File: config.mk
export PLATFORM = ihp-sg13g2
export DESIGN_NAME = cpu_sequencer
export DESIGN_NICKNAME = d
export VERILOG_FILES = /design/src/rtl/cpu_sequencer.sv
export SDC_FILE = /design/constraint.sdc
export NUM_CORES = 1
export LEC_CHECK = 0
export ABC_AREA = 1
export BUFFER_PORTS_ARGS = -buffer_cell sg13g2_buf_4
export CORE_MARGIN = 30
export CORE_UTILIZATION = 35
export CTS_BUF_LIST = sg13g2_buf_2
export CTS_CLUSTER_SIZE = 4
export DETAILED_ROUTE_END_ITERATION = 7
export GPL_ROUTABILITY_DRIVEN = 0
export PLACE_DENSITY = 0.69
export SLEW_MARGIN = 5
export SYNTH_ARGS = -nofsm -noshare
export SYNTH_HDL_FRONTEND = slang
export SYNTH_SLANG_ARGS = --single-unit
export TNS_END_PERCENT = 20
File: constraint.sdc
create_clock -name clk -period 1.25 [get_ports clk]
set_input_delay 0.125 -clock clk [delete_from_list [all_inputs] [get_ports clk]]
set_output_delay 0.125 -clock clk [all_outputs]
set_load 0.02 [all_outputs]
File: src/rtl/cpu_sequencer.sv
// cpu_sequencer: fetch/decode/exec/halt control FSM for a tiny CPU.
// Define CPU_SEQ_STEP_EN to add a single-step port and wait state.
module cpu_sequencer #(
  parameter int PC_WIDTH = 5,
  parameter int MUL_LAT  = 2
) (
  input  logic                clk,
  input  logic                sys_rst,
  input  logic                start,
`ifdef CPU_SEQ_STEP_EN
  input  logic                step,
`endif
  output logic                imem_req,
  output logic [PC_WIDTH-1:0] imem_addr,
  input  logic                imem_ack,
  input  logic [31:0]         imem_data,
  output logic [31:0]         ir,
  output logic                exec_en,
  output logic                busy,
  output logic                done,
  output logic                illegal
);

  typedef enum logic [2:0] {
    S_IDLE,
    S_FETCH,
    S_DECODE,
    S_EXEC,
    S_HALT,
    S_STEP
  } state_e;

  localparam logic [4:0] OP_MUL  = 5'b00100;
  localparam logic [4:0] OP_HALT = 5'b11111;
  localparam logic [3:0] LAT_M1  = 4'(MUL_LAT - 1);

  state_e              state_q;
  logic [PC_WIDTH-1:0] pc_q;
  logic [PC_WIDTH-1:0] pc_d;
  logic [31:0]         ir_q;
  logic [3:0]          cnt_q;
  logic                req_q;
  logic                exec_en_q;
  logic                busy_q;
  logic                done_q;
  logic                illegal_q;
  logic [4:0]          opcode;
  logic                is_exec;
  logic                is_mul;
  logic                is_halt;

  always_comb begin
    opcode  = ir_q[31:27];
    is_exec = (opcode <= OP_MUL);
    is_mul  = (opcode == OP_MUL);
    is_halt = (opcode == OP_HALT);
    pc_d    = pc_q + PC_WIDTH'(1);
  end

  always_ff @(posedge clk) begin
    if (sys_rst) begin
      state_q   <= S_IDLE;
      pc_q      <= '0;
      ir_q      <= '0;
      cnt_q     <= '0;
      req_q     <= 1'b0;
      exec_en_q <= 1'b0;
      busy_q    <= 1'b0;
      done_q    <= 1'b0;
      illegal_q <= 1'b0;
    end else begin
      exec_en_q <= 1'b0;
      unique case (state_q)
        S_IDLE, S_HALT: begin
          if (start) begin
            state_q   <= S_FETCH;
            pc_q      <= '0;
            req_q     <= 1'b1;
            busy_q    <= 1'b1;
            done_q    <= 1'b0;
            illegal_q <= 1'b0;
          end
        end
        S_FETCH: begin
          if (imem_ack) begin
            state_q <= S_DECODE;
            ir_q    <= imem_data;
            req_q   <= 1'b0;
          end
        end
        S_DECODE: begin
          if (is_exec) begin
            state_q   <= S_EXEC;
            exec_en_q <= 1'b1;
            cnt_q     <= is_mul ? LAT_M1 : 4'd0;
          end else begin
            state_q   <= S_HALT;
            busy_q    <= 1'b0;
            done_q    <= 1'b1;
            illegal_q <= !is_halt;
          end
        end
        S_EXEC: begin
          if (cnt_q == 4'd0) begin
            pc_q <= pc_d;
`ifdef CPU_SEQ_STEP_EN
            state_q <= S_STEP;
            busy_q  <= 1'b0;
`else
            state_q <= S_FETCH;
            req_q   <= 1'b1;
`endif
          end else begin
            cnt_q <= cnt_q - 4'd1;
          end
        end
`ifdef CPU_SEQ_STEP_EN
        S_STEP: begin
          if (step) begin
            state_q <= S_FETCH;
            req_q   <= 1'b1;
            busy_q  <= 1'b1;
          end
        end
`endif
        default: begin
          state_q <= S_IDLE;
          req_q   <= 1'b0;
          busy_q  <= 1'b0;
          done_q  <= 1'b0;
        end
      endcase
    end
  end

  assign imem_req  = req_q;
  assign imem_addr = pc_q;
  assign ir        = ir_q;
  assign exec_en   = exec_en_q;
  assign busy      = busy_q;
  assign done      = done_q;
  assign illegal   = illegal_q;

endmodule

### Word-level counts from Yosys, hierarchy flattened

Index checks and enable logic that the tools add are counted.

| storage, ports and cells | value |
|---|---|
| flip-flop bits (word level) | 49 |
| bits in read-only memories | 0 |
| memories kept | 0 |
| RAM bits | 0 |
| input port bits | 36 |
| output and inout bits | 42 |
| latch bits | 0 |

| operators by class | value |
|---|---|
| bitwise gates (word level) | 2 |
| div/mod/pow operators | 0 |
| $mul | 0 |
| add/sub/neg operators | 2 |
| muxes and demuxes | 24 |
| eq/ne operators | 12 |
| shift-type cells | 0 |
| magnitude comparators | 1 |
| reductions and logical operators | 16 |

Operators by type and width:

| kind | number |
|---|---|
| $reduce_and A3 Y1 | 5 |
| $mux W3 | 4 |
| $ne A2 B2 Y1 const B | 6 |
| $pmux W3 S4 | 1 |
| $mux W5 | 2 |
| $pmux W5 S2 | 1 |
| $mux W1 | 9 |
| $mux W4 | 2 |
| $pmux W4 S2 | 1 |
| $eq A3 B2 Y1 const B | 2 |
| $pmux W1 S3 | 2 |
| $reduce_bool A2 Y1 | 3 |
| $reduce_or A2 Y1 | 3 |
| $add A5 B1 Y5 const B | 1 |
| $eq A5 B3 Y1 const B | 1 |
| $eq A5 B5 Y1 const B | 1 |
| $le A5 B3 Y1 const B | 1 |
| $logic_not A4 Y1 | 1 |
| $pmux W1 S4 | 1 |
| $reduce_and A4 Y1 | 1 |
| $sub A4 B1 Y4 const B | 1 |
| $eq A3 B1 Y1 const B | 1 |
| $eq A3 B3 Y1 const B | 1 |
| $logic_not A3 Y1 | 1 |
| 4 further kinds | 5 |

### Depth between registers and ports, before layout

Gate-level depths: netlist (run 1).

| depth | value |
|---|---|
| word-level depth | 4 |
| depth in mapped cells | 9 |
| mapped depth without buffers | 9 |

### Least setup slack after synthesis (run 1)

Ideal clock, no wire load.

| timing | value |
|---|---|
| path kind | register -> register |
| start | register state_q[2] |
| end | register pc_q[1] (netlist: imem_addr[1]) |
| library setup time | 0.126 ns |
| path slack | 0.319 ns |
| arrival time | 0.804 ns |
| cell stages (with the launch flop) | 9 |
| required time | 1.124 ns |
| path through | dfrbpq_1 > nand3b_1 > inv_4 > nand2_2 > nand2_2 > nor2_2 > inv_4 > nand2_1 > a21oi_1 |

| between the ends | value |
|---|---|
| word-level cells in the longest chain between the ends | 4 |
| elaborated cells on any way between the ends | 9 |
| classes of those cells | 4 x eq/ne; 1 x mux; 4 x reduce/logical |

RTL lines:

| item | line | text |
|---|---|---|
| from (decl) | 37 | `state_e state_q;` |
| from (signal assigned) | 62 | `state_q <= S_IDLE;` |
| from (signal assigned) | 76 | `state_q <= S_FETCH;` |
| from (signal assigned) | 86 | `state_q <= S_DECODE;` |
| $eq A3 B3 Y1 or $logic_not A3 Y1 (tied branches) | 73 | `unique case (state_q)` |
| $reduce_or A2 Y1 | 73 |  |
| $ne A2 B2 Y1 (no source line) or $reduce_bool A2 Y1 (tied branches) | n/a |  |
| $reduce_and A3 Y1 (no source line) | n/a |  |
| to (signal assigned) | 105 | `pc_q <= pc_d;` |
| to (decl) | 38 | `logic [PC_WIDTH-1:0] pc_q;` |

Several ways; a longest one is shown, not always the timed one.
A chain may end at the register's enable or synchronous reset.

### Worst setup path in the final report (run 1)

| timing | value |
|---|---|
| start | register state_q[0] |
| end | register ir_q[6] (netlist: ir[6]) |

| between the ends | value |
|---|---|
| word-level cells in the longest chain between the ends | 2 |

RTL lines:

| item | line | text |
|---|---|---|
| $eq A3 B1 Y1 | 73 |  |
| $reduce_and A2 Y1 (no source line) | n/a |  |
| to (signal assigned) | 87 | `ir_q <= imem_data;` |
| to (decl) | 40 | `logic [31:0] ir_q;` |

Every way passes these cells.

==> results of run 1 <==
==> through the flow <==
step	setup WS (ns)	power [mW]	area [um^2]	cells
2_1_floorplan	0.319	2.62	4500	312
3_3_place_gp	0.202	2.89	5660	398
3_5_place_dp	0.154	2.90	5660	398
4_1_cts	0.136	3.38	5800	415
5_1_grt	0.00652	3.50	5800	415
6_report	0.142	3.35	5800	415
==> Yosys cell counts, types with 2 or more instances <==
cell type and number:
nand2_1 30, nand2_2 2, inv_1 44, o21ai_1 36, a21oi_1 44, nor3_1 5, buf_1 5, dfrbpq_1 49
buf_2 4, xnor2_1 3, inv_4 2, nand3_1 6, nor2b_1 2, buf_4 3, nor2_1 19
==> power breakdown <==
part | total, mW | switching, mW | internal, mW
sequential | 2.31 | 0.0487 | 2.26
clock | 0.504 | 0.344 | 0.160
combinational | 0.536 | 0.295 | 0.241
==> state kept, by name, summed over array words and instances, names as in the netlist <==
register and count:
cnt_q 4, imem_addr 5, state_q 3, ir 32, done 1, exec_en 1, illegal 1, imem_req 1
busy 1
==> cell type report <==
type | instances | area [um^2] | share of cell area
Clock buffer | 9 | 81.6 | 0.0141
Clock inverter | 7 | 38.1 | 0.00657
Inverter | 47 | 269 | 0.0463
Multi-Input combinational cell | 155 | 1360 | 0.235
Sequential cell | 49 | 2400 | 0.414
Tie cell | 49 | 356 | 0.0614
Timing Repair Buffer | 99 | 1290 | 0.223
==> worst max-delay path by stage <==
stage	start	end	slack [ns]	depth (start not counted)
detailed placement	state_q[0]	ir[6]	0.15	7
global placement	state_q[0]	ir[6]	0.20	7
global route	state_q[0]	ir[6]	0.007	7
CTS	state_q[0]	ir[6]	0.14	7
floorplan	state_q[2]	imem_addr[1]	0.32	8
finish	state_q[0]	ir[6]	0.14	7
==> cells by family (layout without fill, tap and decap cells) <==
logic type,Yosys count,count (layout),share of synthesized area
compound gates,81,81,0.178
simple gates,71,71,0.139
buf+inv,59,162,0.0926
other cells,1,49,0.00175
xor+xnor,3,3,0.0105
flops,49,49,0.578
==> metal layers <==
metal   up-vias  wire length (um)
Metal1     1131                 -
Metal2      818              5060
Metal3       17              4130
Metal4        0                92
Metal5        -                 0
==> worst max-delay path, cell delays in order (launching register included) <==
cell and delay [ns]:
dfrbpq_1 0.22, inv_1 0.04, nor3_1 0.12, nand2_1 0.10, buf_1 0.15, buf_1 0.17, o21ai_1 0.14, a21oi_1 0.05
==> what timing repair did <==
action	in CTS	in global routing
hold buffers	1	0
hold endpoints to repair	3	0
setup endpoints to repair	0	0
gates resized for setup	0	0
==> flow_metrics.env, run 1 <==
export IMPL_nNetsFinal=446
export IMPL_r2r_end="ir[6]"
export IMPL_detail_route_antenna_nets=0
export IMPL_dp_hpwl_um=7880
export IMPL_cts_tree="done"
export IMPL_tap_cells=0
export IMPL_r2r_cells=7
export IMPL_netlist_area_um2=4150
export IMPL_dieArea_um2=28500
export IMPL_cts_setup_buffers=0
export IMPL_core_um2=11500
export IMPL_final_util=0.505
export IMPL_clock_sinks=49
export IMPL_clock_root_buffer="buf_2"
export IMPL_fin_skew_ns=0.0109
export IMPL_cts_buffers=9
export IMPL_via_per_inst=4.74
export IMPL_grt_metal2_usage=0.113
export IMPL_min_delay_path_class="input pin to flop"
export IMPL_globalRoutemetal3Util=0.0723
export IMPL_hp_start="imem_data[0]"
export IMPL_p_leak_nw=384
export IMPL_routed_via_count=1966
export IMPL_rrSetupSlack_ns=0.14
export IMPL_report_final_slew_viol_count=0
export IMPL_totalWireLength_um=9280
export IMPL_fp_dieW_um=169
export IMPL_port_buffers=77
export IMPL_relSlewSlack=0.930
export IMPL_syn_avg_cell_area_um2=15.7
export IMPL_synth_top_cell_area_share=0.578
export IMPL_ir_drop_mv=5.13
export IMPL_clock_path_buffers=2
export IMPL_crit_required_ns=1.40
export IMPL_ys_warn_count=1
export IMPL_wl_per_cell_um=22.4
export IMPL_period_minus_slack_ns=1.11
export IMPL_first_global_vias=2119
export IMPL_ys_types=25
export IMPL_yosysTopAreaCell="dfrbpq_1"
export IMPL_netlist_top_cells_area="dfrbpq_1, a21oi_1, o21ai_1"
export IMPL_max_freq_mhz=903
export IMPL_fp_dieH_um=169
export IMPL_synth_seq_cells=49
export IMPL_fin_tns_setup_ns=0
export IMPL_rows=28
export IMPL_rsz0062_at_grt="no"
export IMPL_grt_total_usage=0.0453
export IMPL_drt_iter0_markers=82
export IMPL_synthToLayoutAreaGrowth_pct=39.5
export IMPL_finalSetupViolCount=0
export IMPL_worst_pin_slew_ns=0.177
export IMPL_path_max_fanout=8
export IMPL_holdWs_ns=0.0516
export IMPL_p_per_area_nw_per_um2=578
export IMPL_status="finished clean"
export IMPL_firstDrtPassIters=4
export IMPL_synthFlopType="dfrbpq_1"
export IMPL_synth_seq_area_share=0.578
export IMPL_crit_type="flop to flop"
export IMPL_grt_overflow=0
export IMPL_final_cell_mix="buf_4, inv_1, dfrbpq_1, tiehi, a21oi_1"
export IMPL_final_common_cell="buf_4"
export IMPL_antenna_found_initial=0
export IMPL_insertion_delay_ns=0.26
export IMPL_drive_gt1_frac=0.229
export IMPL_clkSlewWorstSetupHoldPaths_ns=0.08
export IMPL_grt_first_pass_wirelength_um=14100
export IMPL_io_pins=78
export IMPL_hold_viol=0
export IMPL_htreeDepth=3
export IMPL_timing_max_cap_violations=0
export IMPL_initial_utilization=0.362
export IMPL_grt_use_metal4=0
export IMPL_worstHoldEndpoint="ir[0]"
export IMPL_drv_fanout=0
export IMPL_r2r_start="state_q[0]"
export IMPL_drc=0
export IMPL_grt_max_degree=9
export IMPL_critPathLaunchType="flop"
export IMPL_top_usage_layer="Metal2"
export IMPL_worstSetupEndpointType="flop"
export IMPL_syn_inst=264
export IMPL_cp_arrival_ns=1.25
export IMPL_finalCritPeriodShare=0.886
export IMPL_worstHoldPathCells=3
export IMPL_fillCellCount=691
export IMPL_diodes=0
(Power assumes the default switching activity.)
==> run 2: changes to the inputs <==
--- a/config.mk
+++ b/config.mk
@@ -6,7 +6,7 @@
 export NUM_CORES = 1
 export LEC_CHECK = 0
 export ABC_AREA = 1
-export BUFFER_PORTS_ARGS = -buffer_cell sg13g2_buf_4
+export BUFFER_PORTS_ARGS = -buffer_cell sg13g2_buf_2
 export CORE_MARGIN = 30
 export CORE_UTILIZATION = 35
 export CTS_BUF_LIST = sg13g2_buf_2
==> run 2 against run 1 <==
Final area shrank 7.5%; power is 2.4% lower; setup slack improved by 0.030 ns; via count up 1.4%; critical path depth rose by 2; first-iteration DRC count increased by 35%; largest power group unchanged; highest routed layer unchanged.
==> flow_metrics.env, run 2 (same netlist as run 1, synthesis figures left out) <==
export IMPL_status="finished clean"
export IMPL_port_buffers=77
export IMPL_cts_hold_buf=0
export IMPL_io_pins=78
export IMPL_cts_setup_buffers=0
export IMPL_fp_dieH_um=169
export IMPL_crit_required_ns=1.38
export IMPL_clock_sinks=49
export IMPL_htreeDepth=3
export IMPL_post_place_ws_ns=0.214
export IMPL_insertion_delay_ns=0.26
export IMPL_fillCellCount=716
export IMPL_drt_iter0_markers=111
export IMPL_cts_tree="done"
export IMPL_relSlewSlack=0.932
export IMPL_final_util=0.467
export IMPL_largest_reg_flops=32
export IMPL_drc=0
export IMPL_grt_total_usage=0.0442
export IMPL_synthToLayoutAreaGrowth_pct=29.1
export IMPL_report_final_slew_viol_count=0
export IMPL_via_per_inst=4.81
export IMPL_p_per_area_nw_per_um2=609
export IMPL_cpMostUsedCell="nor2_1"
export IMPL_grt_first_pass_wirelength_um=13800
export IMPL_rows=28
export IMPL_wl_per_cell_um=22.1
export IMPL_detail_route_antenna_nets=0
export IMPL_crit_type="flop to flop"
export IMPL_tap_cells=0
export IMPL_ir_drop_mv=6.41
export IMPL_clock_root_buffer="buf_2"
export IMPL_r2r_start="cnt_q[0]"
export IMPL_antenna_found_initial=0
export IMPL_final_common_cell="buf_2"
export IMPL_crit_end="state_q[1]"
export IMPL_fin_tns_setup_ns=0
export IMPL_core_um2=11500
export IMPL_totalWireLength_um=9170
export IMPL_critPathLaunchType="flop"
export IMPL_r2r_cells=9
export IMPL_nNetsFinal=445
export IMPL_fin_skew_ns=0.0147
export IMPL_clkSlewWorstSetupHoldPaths_ns=0.09
export IMPL_max_freq_mhz=928
export IMPL_slowest_delay_ns=0.23
export IMPL_worstSetupEndpointType="flop"
export IMPL_path_max_fanout=4
export IMPL_slowest_stage="dfrbpq_1"
export IMPL_crit_chain="nor2_1, nand3_1, nand2_2, nand2_2, inv_1, nand2_1, nor2_1, nor2_1, nor2_1"
export IMPL_power_mw=3.27
export IMPL_clock_path_buffers=2
export IMPL_ctsResizeCount=0
export IMPL_rrSetupSlack_ns=0.17
export IMPL_stdcell_area_um2=5360
export IMPL_cts_buffers=9
export IMPL_startpoint="cnt_q[0]"
export IMPL_drive_gt1_frac=0.229
export IMPL_routed_via_count=1993
export IMPL_hold_viol=0
export IMPL_min_delay_path_class="input pin to flop"
export IMPL_diodes=0
export IMPL_dp_hpwl_um=7790
export IMPL_worst_pin_slew_ns=0.170
export IMPL_place_inst=398
export IMPL_initial_utilization=0.362
export IMPL_timing_max_cap_violations=0
export IMPL_grt_overflow=0
export IMPL_holdWs_ns=0.0441
export IMPL_first_global_vias=2111
export IMPL_setup_slack_ns=0.172
export IMPL_drv_fanout=0
export IMPL_final_cell_mix="buf_2, inv_1, dfrbpq_1, tiehi, a21oi_1"
export IMPL_finalSetupViolCount=0
export IMPL_cp_arrival_ns=1.21
export IMPL_period_minus_slack_ns=1.08
export IMPL_rsz0062_at_grt="no"
export IMPL_r2r_end="state_q[1]"
export IMPL_place_area_um2=5240
export IMPL_fin_cells=414
export IMPL_p_leak_nw=399
export IMPL_fp_dieW_um=169
export IMPL_firstDrtPassIters=4
export IMPL_dieArea_um2=28500
export IMPL_grt_max_degree=9
export IMPL_finalCritPeriodShare=0.862
run 2: cell count changes in the layout (fill, tap and decap cells not counted):
cell / previous run / this run
dlygate4sd3_1: 1 / 0
buf_2: 11 / 88
buf_4: 77 / 0
run 2: worst min path at each step:
stage	start	end	slack (ns)	depth (start not counted)
3_3_place_gp	ir[23]	ir[23]	0.27	2
6_report	sys_rst	imem_addr[4]	0.04	2
4_1_cts	sys_rst	imem_addr[4]	0.03	2
5_1_grt	sys_rst	imem_addr[4]	0.02	2
3_5_place_dp	cnt_q[3]	cnt_q[3]	0.28	1
2_1_floorplan	imem_data[0]	ir[0]	0.26	2
run 2: cell type report:
cell class | instances | area (um^2) | area share
sequential | 49 | 2400 | 0.448
multi-input combinational | 155 | 1360 | 0.254
timing repair buffer | 98 | 855 | 0.159
tie | 49 | 356 | 0.0664
inverter | 47 | 269 | 0.0501
clock buffer | 9 | 81.6 | 0.0152
clock inverter | 7 | 38.1 | 0.00711
run 2: routing by layer:
layer   GRT usage  vias to the layer above  wire (um)  part of all wire
Metal5          0                        -          0                 0
Metal2      0.110                      848       5030              0.55
Metal1          -                     1130          -                 -
Metal3     0.0710                       15       4030              0.44
Metal4          0                        0        102             0.011
run 2: critical path: cells and delay by family, from the launching register on:
family	cells	cell delay [ns]
buffers and inverters	1	0.04
DFF	1	0.23
and+or+nand+nor	8	0.67
run 2: power by group:
group          switching [mW]  internal [mW]
clock network           0.340          0.160
registers              0.0433           2.26
logic                   0.295          0.169
==> run 3: changes to the inputs <==
==> constraint.sdc (replaced) <==
create_clock -name clk -period 1.2 [get_ports clk]
set_input_delay 0.12 -clock clk [delete_from_list [all_inputs] [get_ports clk]]
set_output_delay 0.12 -clock clk [all_outputs]
set_load 0.02 [all_outputs]
==> run 3 against run 2 <==
Setup slack got worse by 0.036 ns; combinational power is 4% higher; clock skew fell by 0.0047 ns; power is 4.2% higher; worst hold slack worse by 0.025 ns; cell count is 0.24% higher; die area is the same; sequential power increased by 4%; global-route usage hardly changed; sequential cell count stayed put; critical path depth fell by 2; final area up 0.14%; largest power group unchanged; highest routed layer unchanged.
==> flow_metrics.env, run 3 (same netlist as run 1, synthesis figures left out) <==
export IMPL_route_metal4_wl_um=118
export IMPL_clkSlewWorstSetupHoldPaths_ns=0.08
export IMPL_r2r_start="cnt_q[0]"
export IMPL_worst_path_buf_inv=0
export IMPL_ctsResizeCount=0
export IMPL_rsz0062_at_grt="no"
export IMPL_fp_dieH_um=169
export IMPL_rrSetupSlack_ns=0.14
export IMPL_cp_arrival_ns=1.22
export IMPL_grt_max_degree=9
export IMPL_grt_total_usage=0.0441
export IMPL_htreeDepth=3
export IMPL_wl_per_cell_um=22.3
export IMPL_hold_viol=0
export IMPL_drv_fanout=0
export IMPL_worstHoldPathCells=2
export IMPL_routed_via_count=2014
export IMPL_crit_type="flop to flop"
export IMPL_clock_root_buffer="buf_2"
export IMPL_slowest_delay_ns=0.22
export IMPL_port_buffers=77
export IMPL_cts_buffers=9
export IMPL_grt_first_pass_wirelength_um=13600
export IMPL_final_common_cell="buf_2"
export IMPL_worstSetupEndpointType="flop"
export IMPL_nNetsFinal=446
export IMPL_max_freq_mhz=940
export IMPL_grt_overflow=0
export IMPL_finalCritPeriodShare=0.887
export IMPL_crit_chain="nor2_1, nand3_1, nand2_2, nand2_2, nor2_2, nand2_1, a21oi_1"
export IMPL_finalSetupViolCount=0
export IMPL_diodes=0
export IMPL_relSlewSlack=0.931
export IMPL_fin_tns_setup_ns=0
export IMPL_worstHoldEndpoint="illegal"
export IMPL_final_cell_mix="buf_2, inv_1, dfrbpq_1, tiehi, a21oi_1"
export IMPL_report_final_slew_viol_count=0
export IMPL_p_leak_nw=397
export IMPL_firstDrtPassIters=4
export IMPL_route_metal3_wl_um=4130
export IMPL_r2r_cells=7
export IMPL_status="finished clean"
export IMPL_p_per_area_nw_per_um2=634
export IMPL_place_inst=399
export IMPL_dieArea_um2=28500
export IMPL_timing_max_cap_violations=0
export IMPL_detail_route_antenna_nets=0
export IMPL_cp_top_family="simple AND/OR/NAND/NOR gates"
export IMPL_r2r_end="imem_addr[2]"
export IMPL_post_place_ws_ns=0.166
export IMPL_largest_reg_flops=32
export IMPL_drc=0
export IMPL_synthToLayoutAreaGrowth_pct=29.2
export IMPL_worst_pin_slew_ns=0.172
export IMPL_period_minus_slack_ns=1.06
export IMPL_min_delay_path_class="input pin to flop"
export IMPL_antenna_found_initial=0
export IMPL_clock_path_buffers=2
export IMPL_first_global_vias=2032
export IMPL_core_um2=11500
export IMPL_crit_required_ns=1.35
export IMPL_fin_cells=415
export IMPL_setup_slack_ns=0.136
export IMPL_initial_utilization=0.362
export IMPL_io_pins=78
export IMPL_tap_cells=0
export IMPL_dp_hpwl_um=7760
export IMPL_cts_setup_buffers=0
export IMPL_clock_sinks=49
export IMPL_totalWireLength_um=9240
export IMPL_hp_start="sys_rst"
export IMPL_cpMostUsedCell="nand2_2"
export IMPL_critPathLaunchType="flop"
export IMPL_path_max_fanout=5
export IMPL_fp_dieW_um=169
export IMPL_drt_iter0_markers=74
export IMPL_rows=28
export IMPL_cts_hold_buf=0
export IMPL_metal2_length_um=4990
export IMPL_power_mw=3.40
export IMPL_insertion_delay_ns=0.27
export IMPL_drive_gt1_frac=0.229
export IMPL_cts_tree="done"
export IMPL_ir_drop_mv=6.41
export IMPL_fin_skew_ns=0.0100
export IMPL_slowest_stage="dfrbpq_1"
export IMPL_via_per_inst=4.85
export IMPL_top_layer_used="Metal4"
==> run 3: report_power, final <==
part	switching, mW	total (mW)	internal (mW)
sequential	0.0454	2.40	2.35
combinational	0.306	0.482	0.176
clock	0.355	0.522	0.167
==> run 3: layout make-up <==
class                   count  area (um^2)
fillers                   727         6110
flip-flops and latches     49         2400
multi-input cells         155         1360
repair buffers             99          862
tie cells                  49          356
inverters                  47          269
clock buffers               9         81.6
clock inverters             7         38.1
==> run 3: how the worst max path moves through the flow <==
stage                         to  cells past startpoint       start  slack [ns]
floorplan           imem_addr[1]                      8  state_q[2]        0.27
global placement          ir[25]                      7  state_q[0]        0.21
detailed placement  imem_addr[0]                      8    cnt_q[0]        0.17
CTS                 imem_addr[2]                      7    cnt_q[0]        0.14
global route              ir[14]                      7  state_q[0]        0.03
finish              imem_addr[2]                      7    cnt_q[0]        0.14
==> run 3: metal layers <==
layer,GRT usage,up-vias
Metal5,0,-
Metal4,0,0
Metal3,0.0703,25
Metal2,0.110,856
Metal1,-,1133
==> run 3: stage by stage <==
step | utilization | hold slack, ns | area [um^2]
2_1_floorplan | - | 0.258 | 4500
3_3_place_gp | 0.457 | 0.274 | 5250
3_5_place_dp | 0.457 | 0.276 | 5250
4_1_cts | 0.467 | 0.00799 | 5370
5_1_grt | 0.467 | 0.000327 | 5370
6_report | 0.467 | 0.0188 | 5370
